--- src/rtl/slideshow_fetch_ctrl_if.sv ---
// Bus between the VGA timing generator, the image ROM and slideshow_fetch_ctrl.
// master: the surrounding system (timing generator, buttons, ROM read data).
// slave:  the fetch controller itself.
interface slideshow_fetch_ctrl_if;
   // Frame sequencing controls
   logic        frame_start;
   logic        btn_next;
   logic        btn_prev;
   logic        pause;
   // Pixel request from the timing generator
   logic        pix_req;
   logic [7:0]  pix_x;
   logic [7:0]  pix_y;
   // ROM side
   logic [7:0]  rom_data;
   logic [2:0]  image_id;
   logic [14:0] rom_addr;
   // Pixel result and debug
   logic        pix_valid;
   logic        pix_on;
   logic [7:0]  hold_cnt;

   modport master (
      output frame_start,
      output btn_next,
      output btn_prev,
      output pause,
      output pix_req,
      output pix_x,
      output pix_y,
      output rom_data,
      input  image_id,
      input  rom_addr,
      input  pix_valid,
      input  pix_on,
      input  hold_cnt
   );

   modport slave (
      input  frame_start,
      input  btn_next,
      input  btn_prev,
      input  pause,
      input  pix_req,
      input  pix_x,
      input  pix_y,
      input  rom_data,
      output image_id,
      output rom_addr,
      output pix_valid,
      output pix_on,
      output hold_cnt
   );
endinterface

--- src/rtl/slideshow_fetch_ctrl.sv ---
// Slideshow sequencer and pixel-fetch front end for a multi-image 1bpp ROM.
// Chooses the active image (auto-advance or button steps, only at frame
// boundaries), turns (x,y) pixel requests into ROM byte addresses and picks
// the addressed bit out of the returned byte after the ROM read latency.
module slideshow_fetch_ctrl #(
   parameter int unsigned NUM_IMAGES  = 5,
   parameter int unsigned HOLD_FRAMES = 120,
   parameter int unsigned IMG_W       = 240,
   parameter int unsigned IMG_H       = 160,
   parameter int unsigned ROM_LAT     = 2
) (
   input logic                   clk,
   input logic                   rst_n,
   slideshow_fetch_ctrl_if.slave bus
);

   // Result pipeline covers the address register plus the ROM latency.
   localparam int unsigned Depth     = ROM_LAT + 1;
   localparam logic [2:0]  LastImage = 3'(NUM_IMAGES - 1);
   localparam logic [7:0]  HoldLast  = 8'(HOLD_FRAMES - 1);
   localparam logic [8:0]  ImgWLim   = 9'(IMG_W);
   localparam logic [8:0]  ImgHLim   = 9'(IMG_H);
   localparam logic [14:0] RowBytes  = 15'(IMG_W / 8);

   typedef enum logic [1:0] {
      StepNone = 2'b00,
      StepInc  = 2'b01,
      StepDec  = 2'b10
   } step_e;

   // ------------------------------------------------------------------
   // Image sequencing state
   // ------------------------------------------------------------------
   step_e      pending_q, pending_d;
   step_e      step_eff;
   logic [2:0] image_id_q, image_id_d;
   logic [7:0] hold_cnt_q, hold_cnt_d;
   logic [2:0] next_image;
   logic [2:0] prev_image;

   // ------------------------------------------------------------------
   // Pixel fetch state
   // ------------------------------------------------------------------
   logic              in_range;
   logic [14:0]       addr_calc;
   logic [14:0]       rom_addr_q, rom_addr_d;
   logic [Depth-1:0]  req_q, req_d;
   logic [Depth-1:0]  inr_q, inr_d;
   logic [Depth-1:0][2:0] idx_q, idx_d;
   logic [2:0]        sel_idx;

   // Resolve this cycle's button input against the pending step; a lone
   // press overrides, a simultaneous pair is ignored.
   always_comb begin
      step_eff = pending_q;
      if (bus.btn_next && !bus.btn_prev) begin
         step_eff = StepInc;
      end else if (bus.btn_prev && !bus.btn_next) begin
         step_eff = StepDec;
      end
   end

   // Wrap-around neighbours of the current image.
   always_comb begin
      next_image = (image_id_q == LastImage) ? 3'd0 : image_id_q + 3'd1;
      prev_image = (image_id_q == 3'd0) ? LastImage : image_id_q - 3'd1;
   end

   // Next-state for image selection: only frame_start may change image_id.
   always_comb begin
      pending_d  = step_eff;
      image_id_d = image_id_q;
      hold_cnt_d = hold_cnt_q;
      if (bus.frame_start) begin
         pending_d = StepNone;
         unique case (step_eff)
            StepInc: begin
               image_id_d = next_image;
               hold_cnt_d = 8'd0;
            end
            StepDec: begin
               image_id_d = prev_image;
               hold_cnt_d = 8'd0;
            end
            default: begin
               // Auto-advance path; pause freezes the counter entirely.
               if (!bus.pause) begin
                  if (hold_cnt_q == HoldLast) begin
                     image_id_d = next_image;
                     hold_cnt_d = 8'd0;
                  end else begin
                     hold_cnt_d = hold_cnt_q + 8'd1;
                  end
               end
            end
         endcase
      end
   end

   // Sequencing registers.
   always_ff @(posedge clk or negedge rst_n) begin
      if (!rst_n) begin
         pending_q  <= StepNone;
         image_id_q <= 3'd0;
         hold_cnt_q <= 8'd0;
      end else begin
         pending_q  <= pending_d;
         image_id_q <= image_id_d;
         hold_cnt_q <= hold_cnt_d;
      end
   end

   // Range check and byte address for the requested pixel.
   always_comb begin
      in_range  = ({1'b0, bus.pix_x} < ImgWLim) && ({1'b0, bus.pix_y} < ImgHLim);
      addr_calc = 15'(bus.pix_y) * RowBytes + 15'(bus.pix_x[7:3]);
      // Out-of-range requests leave the ROM address where it was.
      rom_addr_d = (bus.pix_req && in_range) ? addr_calc : rom_addr_q;
   end

   // Result pipeline: stage 0 lines up with rom_addr, the last stage with
   // rom_data. Side fields are zeroed for idle slots to keep them quiet.
   always_comb begin
      req_d    = '0;
      inr_d    = '0;
      idx_d    = '0;
      req_d[0] = bus.pix_req;
      inr_d[0] = bus.pix_req & in_range;
      idx_d[0] = bus.pix_req ? bus.pix_x[2:0] : 3'd0;
      for (int i = 1; i < Depth; i++) begin
         req_d[i] = req_q[i-1];
         inr_d[i] = inr_q[i-1];
         idx_d[i] = idx_q[i-1];
      end
   end

   // Address and pipeline registers; reset drops every in-flight request.
   always_ff @(posedge clk or negedge rst_n) begin
      if (!rst_n) begin
         rom_addr_q <= 15'd0;
         req_q      <= '0;
         inr_q      <= '0;
         idx_q      <= '0;
      end else begin
         rom_addr_q <= rom_addr_d;
         req_q      <= req_d;
         inr_q      <= inr_d;
         idx_q      <= idx_d;
      end
   end

   // MSB-first bit select on the byte returned for the oldest request.
   always_comb begin
      sel_idx       = 3'd7 - idx_q[Depth-1];
      bus.pix_valid = req_q[Depth-1];
      bus.pix_on    = req_q[Depth-1] & inr_q[Depth-1] & bus.rom_data[sel_idx];
      bus.image_id  = image_id_q;
      bus.rom_addr  = rom_addr_q;
      bus.hold_cnt  = hold_cnt_q;
   end

endmodule

--- src/flat_wrapper.sv ---
// flat-port wrapper written by rule: the top's interface ports become plain ports
module slideshow_fetch_ctrl_flat 
#(
   parameter int unsigned NUM_IMAGES  = 5,
   parameter int unsigned HOLD_FRAMES = 120,
   parameter int unsigned IMG_W       = 240,
   parameter int unsigned IMG_H       = 160,
   parameter int unsigned ROM_LAT     = 2
)
  (clk, rst_n, bus_frame_start, bus_btn_next, bus_btn_prev, bus_pause, bus_pix_req, bus_pix_x, bus_pix_y, bus_rom_data, bus_image_id, bus_rom_addr, bus_pix_valid, bus_pix_on, bus_hold_cnt);
  slideshow_fetch_ctrl_if bus_i ();
  input logic clk;
  input logic rst_n;
  input wire logic [$bits(bus_i.frame_start)-1:0] bus_frame_start;
  input wire logic [$bits(bus_i.btn_next)-1:0] bus_btn_next;
  input wire logic [$bits(bus_i.btn_prev)-1:0] bus_btn_prev;
  input wire logic [$bits(bus_i.pause)-1:0] bus_pause;
  input wire logic [$bits(bus_i.pix_req)-1:0] bus_pix_req;
  input wire logic [$bits(bus_i.pix_x)-1:0] bus_pix_x;
  input wire logic [$bits(bus_i.pix_y)-1:0] bus_pix_y;
  input wire logic [$bits(bus_i.rom_data)-1:0] bus_rom_data;
  output wire logic [$bits(bus_i.image_id)-1:0] bus_image_id;
  output wire logic [$bits(bus_i.rom_addr)-1:0] bus_rom_addr;
  output wire logic [$bits(bus_i.pix_valid)-1:0] bus_pix_valid;
  output wire logic [$bits(bus_i.pix_on)-1:0] bus_pix_on;
  output wire logic [$bits(bus_i.hold_cnt)-1:0] bus_hold_cnt;
  assign bus_i.frame_start = bus_frame_start;
  assign bus_i.btn_next = bus_btn_next;
  assign bus_i.btn_prev = bus_btn_prev;
  assign bus_i.pause = bus_pause;
  assign bus_i.pix_req = bus_pix_req;
  assign bus_i.pix_x = bus_pix_x;
  assign bus_i.pix_y = bus_pix_y;
  assign bus_i.rom_data = bus_rom_data;
  assign bus_image_id = bus_i.image_id;
  assign bus_rom_addr = bus_i.rom_addr;
  assign bus_pix_valid = bus_i.pix_valid;
  assign bus_pix_on = bus_i.pix_on;
  assign bus_hold_cnt = bus_i.hold_cnt;
  slideshow_fetch_ctrl #(.NUM_IMAGES(NUM_IMAGES), .HOLD_FRAMES(HOLD_FRAMES), .IMG_W(IMG_W), .IMG_H(IMG_H), .ROM_LAT(ROM_LAT)) u_core (.clk(clk), .rst_n(rst_n), .bus(bus_i));
endmodule
--- config.mk ---
export PLATFORM = asap7
export DESIGN_NAME = slideshow_fetch_ctrl_flat
export DESIGN_NICKNAME = d
export VERILOG_FILES = /design/src/rtl/slideshow_fetch_ctrl_if.sv /design/src/rtl/slideshow_fetch_ctrl.sv /design/src/flat_wrapper.sv
export SDC_FILE = /design/constraint.sdc
export NUM_CORES = 1
export LEC_CHECK = 0
export CORE_MARGIN = 1.2
export CORE_UTILIZATION = 24
export CORNER = WC
export CTS_BUF_LIST = BUFx4_ASAP7_75t_R
export DETAILED_ROUTE_END_ITERATION = 10
export DONT_BUFFER_PORTS = 1
export GPL_TIMING_DRIVEN = 0
export MAX_ROUTING_LAYER = M5
export RECOVER_POWER = 25
export SLEW_MARGIN = 20
export SYNTH_ARGS = -nofsm -noshare
export SYNTH_HDL_FRONTEND = slang
export SYNTH_SLANG_ARGS = --single-unit
--- constraint.sdc ---
# times in ps, capacitances in fF
create_clock -name clk -period 920 [get_ports clk]
set_input_delay 184 -clock clk [delete_from_list [all_inputs] [get_ports clk]]
set_output_delay 184 -clock clk [all_outputs]
set_load 5 [all_outputs]
[Yosys cells after proc, flatten, opt, wreduce, memory -nomap -nowiden]
Index checks and enable logic that the tools add are counted.
Cells by class
  eq/ne operators: 6
  divide/modulo/power cells: 0
  shifts and indexed selects: 0
  magnitude comparators: 3
  reduce and logical (&&, ||, !) cells: 11
  add/sub/neg operators: 5
  multiplexer cells: 14
  bitwise gates (word level): 3
  $mul: 1
Operators by type and width (number)
  2-to-1 mux 8 bit: 3
  less-than comparator 8 bit (second input constant): 2
  2-to-1 mux 3 bit: 5
  adder 13 x 5 -> 14 bit: 1
  multiplier 8 x 4 -> 12 bit (second input constant): 1
  adder 8 x 1 -> 8 bit (second input constant): 1
  equality test 8 x 7 -> 1 bit (second input constant): 1
  2-to-1 mux 2 bit: 3
  one-hot mux 3 bit (2 select lines): 1
  logical AND 1 bit: 4
  less-than comparator 3 x 4 -> 1 bit (second input constant): 1
  adder 3 x 1 -> 3 bit (second input constant): 1
  AND 1 bit: 3
  binary-select mux 1 bit (select 3 bit): 1
  equality test 3 bit (second input constant): 1
  logical NOT 3 bit: 1
  != test 3 x 1 -> 1 bit (second input constant): 1
  AND reduction 3 bit: 1
  nonzero test 3 bit: 1
  subtractor 3 x 1 -> 3 bit (second input constant): 1
  subtractor 3 bit (first input constant): 1
  equality test 2 x 1 -> 1 bit (second input constant): 1
  equality test 2 bit (second input constant): 1
  logical NOT 1 bit: 2
  4 further kinds: 4
Word-level totals
  word-level logic and storage cells: 52
  memories kept: 0
  latch bits: 0
  RAM bits: 0
  output and inout bits: 28
  bits in read-only memories: 0
  register bits: 43

[Depth between registers and ports, before layout]
Gate-level depths: netlist of run 1.
  word-level depth: 8
  gate-level depth with buffers: 14
  mapped depth without buffers: 14

[Worst setup path before layout of run 1]
No wires, ideal clock.
  path kind: input port to flip-flop
  start: in bus_pix_y[0]
  end: reg u_core.rom_addr_q[12], in the netlist u_core.bus.rom_addr[12]
  data required time: 882.7 ps
  setup slack: 108.0 ps
  arrival: 774.7 ps
  stages: 13
  cell sequence: BUFx2 -> MAJx2 -> FAx1 -> INVx1 -> FAx1 -> INVx1 -> FAx1 -> OR3x1 -> NOR2x1 -> AND3x4 -> NAND2x1 -> OA211x2 -> AOI21x1
Between the ends
  longest elaborated chain between the ends: 3
Ends and longest elaborated chain
  start, declared: RTL line flat_wrapper.sv:20  | input wire logic [$bits(bus_i.pix_y)-1:0] bus_pix_y;
  branches (longest 3 deep; another with adder 13 x 5 -> 14 bit)
  end signal, assigned: RTL line slideshow_fetch_ctrl.sv:145  | rom_addr_q <= rom_addr_d;
  end, declared: RTL line slideshow_fetch_ctrl.sv:46  | logic [14:0] rom_addr_q, rom_addr_d;
Parallel ways; which one is timed is not known.
A chain may end at the register's enable or synchronous reset.

[Worst setup path after layout of run 1]
Ends and elaborated chain as after synthesis.

==> summary.txt, run 1 <==
Status: finished, final reports clean
Port bufs: 0
Diodes inserted: 0
Die H: 15.2 um
Clock Latency Late Sink: 81 ps
Tot GR Track Use: 4.69%
Vias per cell: 5.37
CTS Sinks: 41
Yosys warnings: 1
Total grt overflow: 0
First-pass GRT wire length: 1080 um
Mapped cell area: 39.1 um^2
Final hold slack: 63.9 ps
Sequential power share: 34.2%
H-tree depth: 2
Chip width: 15.2 um
CTS root buffer: BUFx4
Tot Pwr: 0.000154 W
Seq/Total Area, Yosys: 39.7%
Pre-CTS WS: 65.8 ps
Internal power: 0.0000889 W
Finish-stage setup viols: 0
Final layout net count: 383
Syn avg cell area: 0.135 um^2
Leak: 362 nW
Row cnt: 46
Setup ws final: 160 ps
Final Slew Violations: 0
Antenna viol nets, final: 0
Max Cap Viol: 0
Min-Delay Path Class: in2async
Crit path max fanout: 9
Final Critical Period: 760 ps
DR pass1 iterations: 4
Post-Route WL: 661 um
Switching Power: 0.0000645 W
WL M3: 298 um
Max IR drop VDD: 0.723 mV
P&R area growth vs syn: 13.3%
Post-DP HPWL: 561 um
Post-synth cell types: 35
Routed M2 length: 232 um
Residual DRC count: 0
Switch share: 41.9%
Setup TNS: 0 ps
Core box area: 158 um^2
Cts hold-fix bufs: 0
Vias in the first global route: 2283
Synth Register Bits: 41
Wirelength per Cell: 1.53 um
Period utilization: 82.6%
Critical Path Sink Type: flop
Initial DRC Count: 63
RSZ-0062 raised after global routing: no
Postcts setup bufs: 0
Die ar.: 230 um^2
CP Data Arrival Time: 811 ps
Via count: 2315
Maximum number of pins on one net before global-route repair: 42
TritonCTS Buffers: 5
Highest Clock Rate: 1320 MHz
Comb pwr share: 51.4%
Share of post-route cells with drive strength above 1: 26.3%
Req. time, crit path: 970 ps
Post-synth ARST share: 100%
CTS tree: built
Final hold vios: 0
M4 routed WL: 96 um
PwrDens: 3470 nW/um^2
Clock power share: 14.4%
Relative slew margins: 51.6%
Starting Density: 24.8%
Post-Synthesis Cells: 290
Util after Layout: 28.1%
Clock buffer depth: 2
Clock slew at reported path FFs: 36 ps
Final GP Congestion: 0.546
Worst-Margin Slew: 155 ps
CP Launch Type: input pin
Setup Skew: 5.19 ps
Main synth FF type: DFFASRHQNx1
Ports: 59
Post-CTS resize count: 0
Kind of critical path: in2reg
-- through the flow --
step | instances | instance area, um^2
6_report | 431 | 44.4
4_1_cts | 431 | 44.4
2_1_floorplan | 331 | 40.9
3_3_place_gp | 423 | 43.6
3_5_place_dp | 423 | 43.6
5_1_grt | 431 | 44.4
-- metal layers --
layer | up-vias | share of wire, % | GRT usage (%)
M7 | - | 0 | -
M6 | 0 | 0 | -
M5 | 0 | 4.8 | 1.29
M4 | 24 | 15 | 2.59
M3 | 118 | 45 | 6.76
M2 | 1259 | 35 | 7.12
M1 | 914 | - | -
-- sequential cells by signal, summed over array words and instances (netlist names) --
register and flops:
u_core.bus.image_id 3, u_core.inr_q 3, u_core.idx_q 3, u_core.bus.hold_cnt 8
u_core.req_q 3, u_core.bus.rom_addr 13, u_core.pending_q 2, u_core.idx_d 6
-- kinds of logic after synthesis --
| group | share of synthesized area (%) |
|---|---|
| buf+inv | 9.65 |
| simple gates | 15.8 |
| compound gates | 16.1 |
| flops | 39.7 |
| xor+xnor | 9.61 |
| fa+ha+maj | 8.98 |
| other cells | 0.223 |
-- synth_stat cells (8+ instances only) --
library cell / instances / area (um^2)
OR2x2: 10 / 0.875
BUFx2: 8 / 0.583
NAND2x1: 16 / 1.40
AND2x2: 10 / 0.875
AO21x1: 19 / 1.66
OA21x2: 15 / 1.53
XNOR2x2: 11 / 1.76
INVx1: 71 / 3.11
OR3x1: 9 / 0.787
FAx1: 14 / 2.86
DFFASRHQNx1: 41 / 15.5
-- final timing paths --
path / startpoint / depth (start not counted) / slack [ps] / end
setup / recovery: bus_pix_y[0] / 13 / 160 / u_core.bus.rom_addr[12]$_DFFE_PN0P_
hold / removal: rst_n / 0 / 64 / u_core.bus.hold_cnt[1]$_DFFE_PN0P_
setup reg to reg: u_core.pending_q[0]$_DFF_PN0_ / 7 / 449 / u_core.bus.hold_cnt[6]$_DFFE_PN0P_
hold reg to reg: u_core.idx_d[4]$_DFF_PN0_ / 1 / 65 / u_core.idx_d[7]$_DFF_PN0_
max in group asynchronous: rst_n / 0 / 834 / u_core.idx_d[7]$_DFF_PN0_
min in group clk: u_core.idx_d[4]$_DFF_PN0_ / 1 / 65 / u_core.idx_d[7]$_DFF_PN0_
-- layout make-up --
| cell class | count | area (um^2) |
|---|---|---|
| inverters | 71 | 3.11 |
| tie cells | 43 | 1.88 |
| plain buffers | 9 | 0.671 |
| fillers | 709 | 113 |
| well taps | 92 | 2.68 |
| flip-flops and latches | 41 | 15.5 |
| clock buffers | 5 | 0.510 |
| clock inverters | 3 | 0.219 |
| multi-input cells | 167 | 19.7 |
-- worst max-delay path, stage by stage --
cell	delay (ps)
BUFx2	41
MAJx2	53
FAx1	72
INVx1	30
FAx1	41
INVx1	29
FAx1	99
OR3x1	74
NOR2x1	40
AND3x4	51
NAND2x1	21
OA211x2	54
AOI21x1	20
-- power groups by stage --
stage	Clock, W	Combinational (W)	Sequential, W
floorplan	0	0.0000740	0.0000527
CTS	0.0000230	0.0000801	0.0000527
global route	0.0000241	0.0000836	0.0000534
detailed placement	0	0.0000800	0.0000536
global placement	0	0.0000794	0.0000534
finish	0.0000221	0.0000791	0.0000526
-- cell usage in the layout (no fill, tap or decap), types with 2 or more instances in the layout --
| cell | count |
|---|---|
| AND2x2 | 10 |
| AND2x4 | 3 |
| AND3x1 | 5 |
| AND4x1 | 2 |
| AO21x1 | 19 |
| AO221x1 | 3 |
| AOI21x1 | 4 |
| BUFx2 | 8 |
| BUFx4 | 5 |
| DFFASRHQNx1 | 41 |
| FAx1 | 14 |
| INVx1 | 71 |
| MAJx2 | 5 |
| NAND2x1 | 16 |
| NOR2x1 | 6 |
| OA211x2 | 7 |
| OA21x2 | 15 |
| OAI21x1 | 7 |
| OR2x2 | 10 |
| OR3x1 | 9 |
| TIEHIx1 | 41 |
| TIELOx1 | 2 |
| XNOR2x1 | 4 |
| XNOR2x2 | 11 |
| XOR2x2 | 7 |
Note: power is estimated with default switching activity, not from simulation.
==> inputs of run 2 (changes only) <==
Clock period 920 ps to 760 ps, I/O delays scaled along.
==> run 2 against run 1 <==
- worst hold slack worse by 32 ps
- critical path depth stayed put
- clock power is 23% higher
- clock skew is 0.55 ps higher
- design area is 0.20% higher
- global-route usage is 0.11 points higher
- routed wire length is 2.9% higher
- sequential cell count stayed put
- power is 21% higher
==> summary.txt, run 2 (synthesis results as in run 1) <==
Status: finished, final reports clean (unchanged)
Max reg flops: 13 (unchanged)
Ports: 59 (unchanged)
Clock buffer depth: 2 (unchanged)
Reg2Reg Setup Slack: 292 ps (was 449 ps)
Final layout net count: 383 (unchanged)
Residual DRC count: 0 (unchanged)
Req. time, crit path: 811 ps (was 970 ps)
Commonest non-fill, non-tap cell in the layout: INVx1 (unchanged)
Max Cap Viol: 0 (unchanged)
Die H: 15.2 um (unchanged)
Worst r2r path cells: 7 (unchanged)
Final Slew Violations: 0 (unchanged)
Kind of critical path: in2reg (unchanged)
Initial DRC Count: 34 (was 63)
Pre-CTS WS: -44.7 ps (was 65.8 ps)
Util after Layout: 28.2% (was 28.1%)
Highest Clock Rate: 1410 MHz
Row cnt: 46 (unchanged)
Leak: 364 nW (was 362 nW)
Starting Density: 24.8% (unchanged)
Worst r2r src: u_core.pending_q[1]$_DFF_PN0_ (was u_core.pending_q[0]$_DFF_PN0_)
Post-Route WL: 680 um (was 661 um)
Final Critical Period: 708 ps
Setup ws final: 51.8 ps (was 160 ps)
Worst-Margin Slew: 160 ps (was 155 ps)
Core box area: 158 um^2 (unchanged)
Maximum number of pins on one net before global-route repair: 42 (unchanged)
Post-CTS resize count: 0 (unchanged)
Most frequent cells in the layout: INVx1 (71), DFFASRHQNx1 (41), TIEHIx1 (41), AO21x1 (19) (was INVx1 (71), DFFASRHQNx1 (41), TIEHIx1 (41), AO21x1 (19), NAND2x1 (16))
CTS tree: built (unchanged)
Critical Path Sink Type: flop (unchanged)
Diodes inserted: 0 (unchanged)
Crit path max fanout: 8 (was 9)
Port bufs: 0 (unchanged)
Clock Latency Late Sink: 82 ps (was 81 ps)
Period utilization: 93.2%
RSZ-0062 raised after global routing: no (unchanged)
Clock slew at reported path FFs: 36 ps (about the same)
Vias in the first global route: 2268 (was 2283)
H-tree depth: 2 (unchanged)
Finish-stage setup viols: 0 (unchanged)
Die ar.: 230 um^2 (unchanged)
First-pass GRT wire length: 1100 um (was 1080 um)
Final GP Congestion: 0.533 (was 0.546)
Share of post-route cells with drive strength above 1: 26.5% (was 26.3%)
CTS Sinks: 41 (unchanged)
Cts hold-fix bufs: 0 (unchanged)
Total grt overflow: 0 (unchanged)
Max IR drop VDD: 0.840 mV (was 0.723 mV)
Chip width: 15.2 um (unchanged)
PwrDens: 4200 nW/um^2 (was 3470 nW/um^2)
CTS root buffer: BUFx4 (unchanged)
Postcts setup bufs: 0 (unchanged)
Setup Skew: 5.73 ps (was 5.19 ps)
Tot GR Track Use: 4.79% (was 4.69%)
Fill count: 722 (was 709)
Via count: 2359 (was 2315)
Final hold vios: 0 (unchanged)
# placed instances: 423 (unchanged)
Relative slew margins: 49.9% (was 51.6%)
Setup TNS: 0 ps (unchanged)
P&R area growth vs syn: 13.5% (was 13.3%)
Final hold slack: 31.6 ps (was 63.9 ps)
CP Launch Type: input pin (unchanged)
Post-DP HPWL: 577 um (was 561 um)
Antenna viol nets, final: 0 (unchanged)
Final Non-Filler Cells: 431 (unchanged)
Min-Delay Path Class: in2async (unchanged)
Wirelength per Cell: 1.58 um (was 1.53 um)
Vias per cell: 5.47 (was 5.37)
CP Data Arrival Time: 759 ps (was 811 ps)
RR Endpoint: u_core.bus.hold_cnt[6]$_DFFE_PN0P_ (unchanged)
TritonCTS Buffers: 5 (unchanged)
DR pass1 iterations: 3 (was 4)
-- run 2: layout make-up --
class / instances / area [um^2] / share of cell area (%)
tap: 92 / 2.68 / 6.04
tie: 43 / 1.88 / 4.23
clock buffer: 5 / 0.510 / 1.15
multi-input combinational: 167 / 19.8 / 44.6
clock inverter: 3 / 0.219 / 0.492
sequential: 41 / 15.5 / 35.0
inverter: 71 / 3.11 / 6.99
buffer: 9 / 0.700 / 1.57
-- run 2: where the power goes --
part | switching (W) | leakage [nW] | total (W) | internal, W
Combinational | 0.0000535 | 259 | 0.0000959 | 0.0000422
Clock | 0.0000165 | 11.4 | 0.0000271 | 0.0000106
Sequential | 0.00000855 | 93.8 | 0.0000636 | 0.0000549
Total | 0.0000786 | 364 | 0.000187 | 0.000108
-- run 2: per-stage QoR --
| stage | total power (W) | area [um^2] |
|---|---|---|
| floorplan | 0.000154 | 41.0 |
| global placement | 0.000161 | 43.7 |
| detailed placement | 0.000162 | 43.7 |
| CTS | 0.000189 | 44.4 |
| global route | 0.000196 | 44.4 |
| finish | 0.000187 | 44.4 |
-- run 2: layer usage --
metal / up-vias / GRT usage (%) / wire length, um
M1: 911 / - / -
M2: 1307 / 7.53 / 245
M4: 24 / 2.25 / 83
M7: - / - / 0
M6: 0 / - / 0
M5: 0 / 1.24 / 31
M3: 117 / 7.08 / 319
-- run 2: worst max-delay path, cell delays in order --
cell and delay [ps]:
FAx1 56, INVx1 26, FAx1 63, INVx1 27, FAx1 46, INVx1 34
FAx1 101, OR3x1 70, NOR2x1 39, AND3x4 54, NAND2x2 17, OA211x2 51
AOI21x1 19
-- run 2: how the worst max path moves through the flow --
stage / startpoint / endpoint / slack, ps / depth (start not counted)
floorplan: bus_pix_y[2] / u_core.bus.rom_addr[12]$_DFFE_PN0P_ / -7 / 14
global placement: bus_pix_y[2] / u_core.bus.rom_addr[12]$_DFFE_PN0P_ / -34 / 14
detailed placement: bus_pix_y[2] / u_core.bus.rom_addr[12]$_DFFE_PN0P_ / -45 / 14
CTS: bus_pix_y[2] / u_core.bus.rom_addr[12]$_DFFE_PN0P_ / 46 / 14
global route: bus_pix_y[2] / u_core.bus.rom_addr[12]$_DFFE_PN0P_ / 22 / 13
finish: bus_pix_y[2] / u_core.bus.rom_addr[12]$_DFFE_PN0P_ / 52 / 13
==> inputs of run 3 (changes only) <==
Settings changed: CORE_UTILIZATION 24 to 55, PLACE_DENSITY set to 0.73, RECOVER_POWER 25 to unset.
==> run 3 against run 2 <==
- clock skew decreased by 0.60 ps
- routed wire length decreased by 13%
- critical path type unchanged
- sequential share of layout area increased by 0.75 points
==> summary.txt, run 3 (synthesis results as in run 1) <==
Status: finished, final reports clean (unchanged)
Cts hold-fix bufs: 0 (unchanged)
Antenna viol nets, final: 0 (unchanged)
Switch share: 41.8% (was 42.1%)
Diodes inserted: 0 (unchanged)
Vias in the first global route: 2328 (was 2268)
Tot Pwr: 0.000186 W (was 0.000187 W)
Post-DP HPWL: 500 um (was 577 um)
Final hold vios: 0 (unchanged)
Postcts setup bufs: 0 (unchanged)
Max IR drop VDD: 1.05 mV (was 0.840 mV)
Max Cap Viol: 0 (unchanged)
Initial DRC Count: 62 (was 34)
Comb pwr share: 51.3% (was 51.4%)
Most frequent cells in the layout: INVx1 (71), DFFASRHQNx1 (41), TIEHIx1 (41), AO21x1 (19) (unchanged)
Req. time, crit path: 811 ps (about the same)
Wirelength per Cell: 1.48 um (was 1.58 um)
Clock slew at reported path FFs: 36 ps (about the same)
Clock Latency Late Sink: 81 ps (was 82 ps)
Highest metal used: M5 (unchanged)
Clock power share: 14.4% (was 14.5%)
Internal power: 0.000108 W (about the same)
Slowest cell on the critical path: FAx1 (unchanged)
Min-Delay Path Class: in2async (unchanged)
Relative slew margins: 52.4% (was 49.9%)
Commonest non-fill, non-tap cell in the layout: INVx1 (unchanged)
Tot GR Track Use: 8.44% (was 4.79%)
Kind of critical path: in2reg (unchanged)
Port bufs: 0 (unchanged)
CP Data Arrival Time: 762 ps (was 759 ps)
Maximum number of pins on one net before global-route repair: 42 (unchanged)
Via count: 2342 (was 2359)
Switching Power: 0.0000777 W (was 0.0000786 W)
WL M3: 302 um (was 319 um)
Routed M2 length: 195 um (was 245 um)
Die H: 10.8 um (was 15.2 um)
Setup Skew: 5.13 ps (was 5.73 ps)
Period utilization: 93.6% (was 93.2%)
Fill count: 420 (was 722)
CP Launch Type: input pin (unchanged)
CTS tree: built (unchanged)
Final Slew Violations: 0 (unchanged)
Highest Clock Rate: 1410 MHz (about the same)
Ports: 59 (unchanged)
RSZ-0062 raised after global routing: no (unchanged)
Post-Route WL: 589 um (was 680 um)
Final layout net count: 383 (unchanged)
CTS root buffer: BUFx4 (unchanged)
Total grt overflow: 0 (unchanged)
H-tree depth: 2 (unchanged)
Die ar.: 117 um^2 (was 230 um^2)
Crit path largest cell delay: 100 ps (was 101 ps)
Cell mode on critical path: FAx1 (unchanged)
Vias per cell: 5.87 (was 5.47)
Share of post-route cells with drive strength above 1: 26.5% (unchanged)
Core box area: 67.8 um^2 (was 158 um^2)
Starting Density: 57.7% (was 24.8%)
Critical Path Sink Type: flop (unchanged)
Chip width: 10.8 um (was 15.2 um)
Final hold slack: 32.3 ps (was 31.6 ps)
Finish-stage setup viols: 0 (unchanged)
CTS Sinks: 41 (unchanged)
Worst-path cell chain: FAx1, INVx1, FAx1, INVx1, FAx1, INVx1, FAx1, OR3x1, NOR2x1, AND3x4, NAND2x2, OA211x2, AOI21x1 (unchanged)
First-pass GRT wire length: 1030 um (was 1100 um)
P&R area growth vs syn: 11.1% (was 13.5%)
Final GP Congestion: 0.553 (was 0.533)
Final Critical Period: 711 ps (was 708 ps)
M4 routed WL: 51 um (was 83 um)
Worst-Margin Slew: 152 ps (was 160 ps)
Residual DRC count: 0 (unchanged)
Leak: 364 nW (unchanged)
Post-CTS resize count: 0 (unchanged)
Row cnt: 30 (was 46)
TritonCTS Buffers: 5 (unchanged)
CP top delay family: adder cells (unchanged)
Crit path max fanout: 8 (unchanged)
Sequential power share: 34.3% (was 34.1%)
Crit path buf inv count: 3 (unchanged)
Clock buffer depth: 2 (unchanged)
Max reg flops: 13 (unchanged)
PwrDens: 4270 nW/um^2 (was 4200 nW/um^2)
DR pass1 iterations: 4 (was 3)
run 3: cell counts in the layout (fill, tap and decap cells not counted):
Identical to the previous run, type by type.
run 3: cell type report:
type	instances	area (um^2)	share of cell area, %
inverter	71	3.11	7.14
tap	60	1.75	4.02
clock buffer	5	0.510	1.17
tie	43	1.88	4.32
multi-input combinational	167	19.8	45.5
buffer	9	0.700	1.61
clock inverter	3	0.219	0.503
sequential	41	15.5	35.7
run 3: power groups by stage:
stage | Clock [W] | Sequential, W | Combinational, W
CTS | 0.0000271 | 0.0000638 | 0.0000963
global route | 0.0000290 | 0.0000645 | 0.000100
detailed placement | 0 | 0.0000649 | 0.0000963
global placement | 0 | 0.0000647 | 0.0000951
floorplan | 0 | 0.0000638 | 0.0000899
finish | 0.0000268 | 0.0000637 | 0.0000953
run 3: metal layers:
metal / vias to the layer above / GRT usage, %
M1: 910 / -
M2: 1284 / 12.7
M3: 115 / 13.5
M4: 33 / 2.46
M5: 0 / 3.06
M6: 0 / -
M7: - / -
run 3: metrics by stage:
step	area, um^2	setup slack, ps	utilization (%)	TNS, ps	std cells
after detailed placement	42.8	-43.2	63.1	-98.5	391
after CTS	43.5	46.1	64.2	0	399
after global placement	42.8	-31.8	63.1	-66.1	391
final	43.5	48.6	64.2	0	399
after floorplan	41.0	-6.84	-	-6.84	331
after global routing	43.5	17.4	64.2	0	399
run 3: worst paths after layout:
path / start / end / slack [ps] / depth (start not counted)
worst min-delay path: rst_n / u_core.bus.rom_addr[12]$_DFFE_PN0P_ / 32 / 0
min in group clk: bus_pix_req / u_core.req_q[0]$_DFF_PN0_ / 38 / 0
max in group asynchronous: rst_n / u_core.pending_q[1]$_DFF_PN0_ / 705 / 0
worst max-delay path: bus_pix_y[2] / u_core.bus.rom_addr[12]$_DFFE_PN0P_ / 49 / 13
worst min register to register: u_core.idx_d[5]$_DFF_PN0_ / u_core.idx_d[8]$_DFF_PN0_ / 64 / 1
worst max register to register: u_core.pending_q[0]$_DFF_PN0_ / u_core.bus.hold_cnt[7]$_DFFE_PN0P_ / 287 / 7
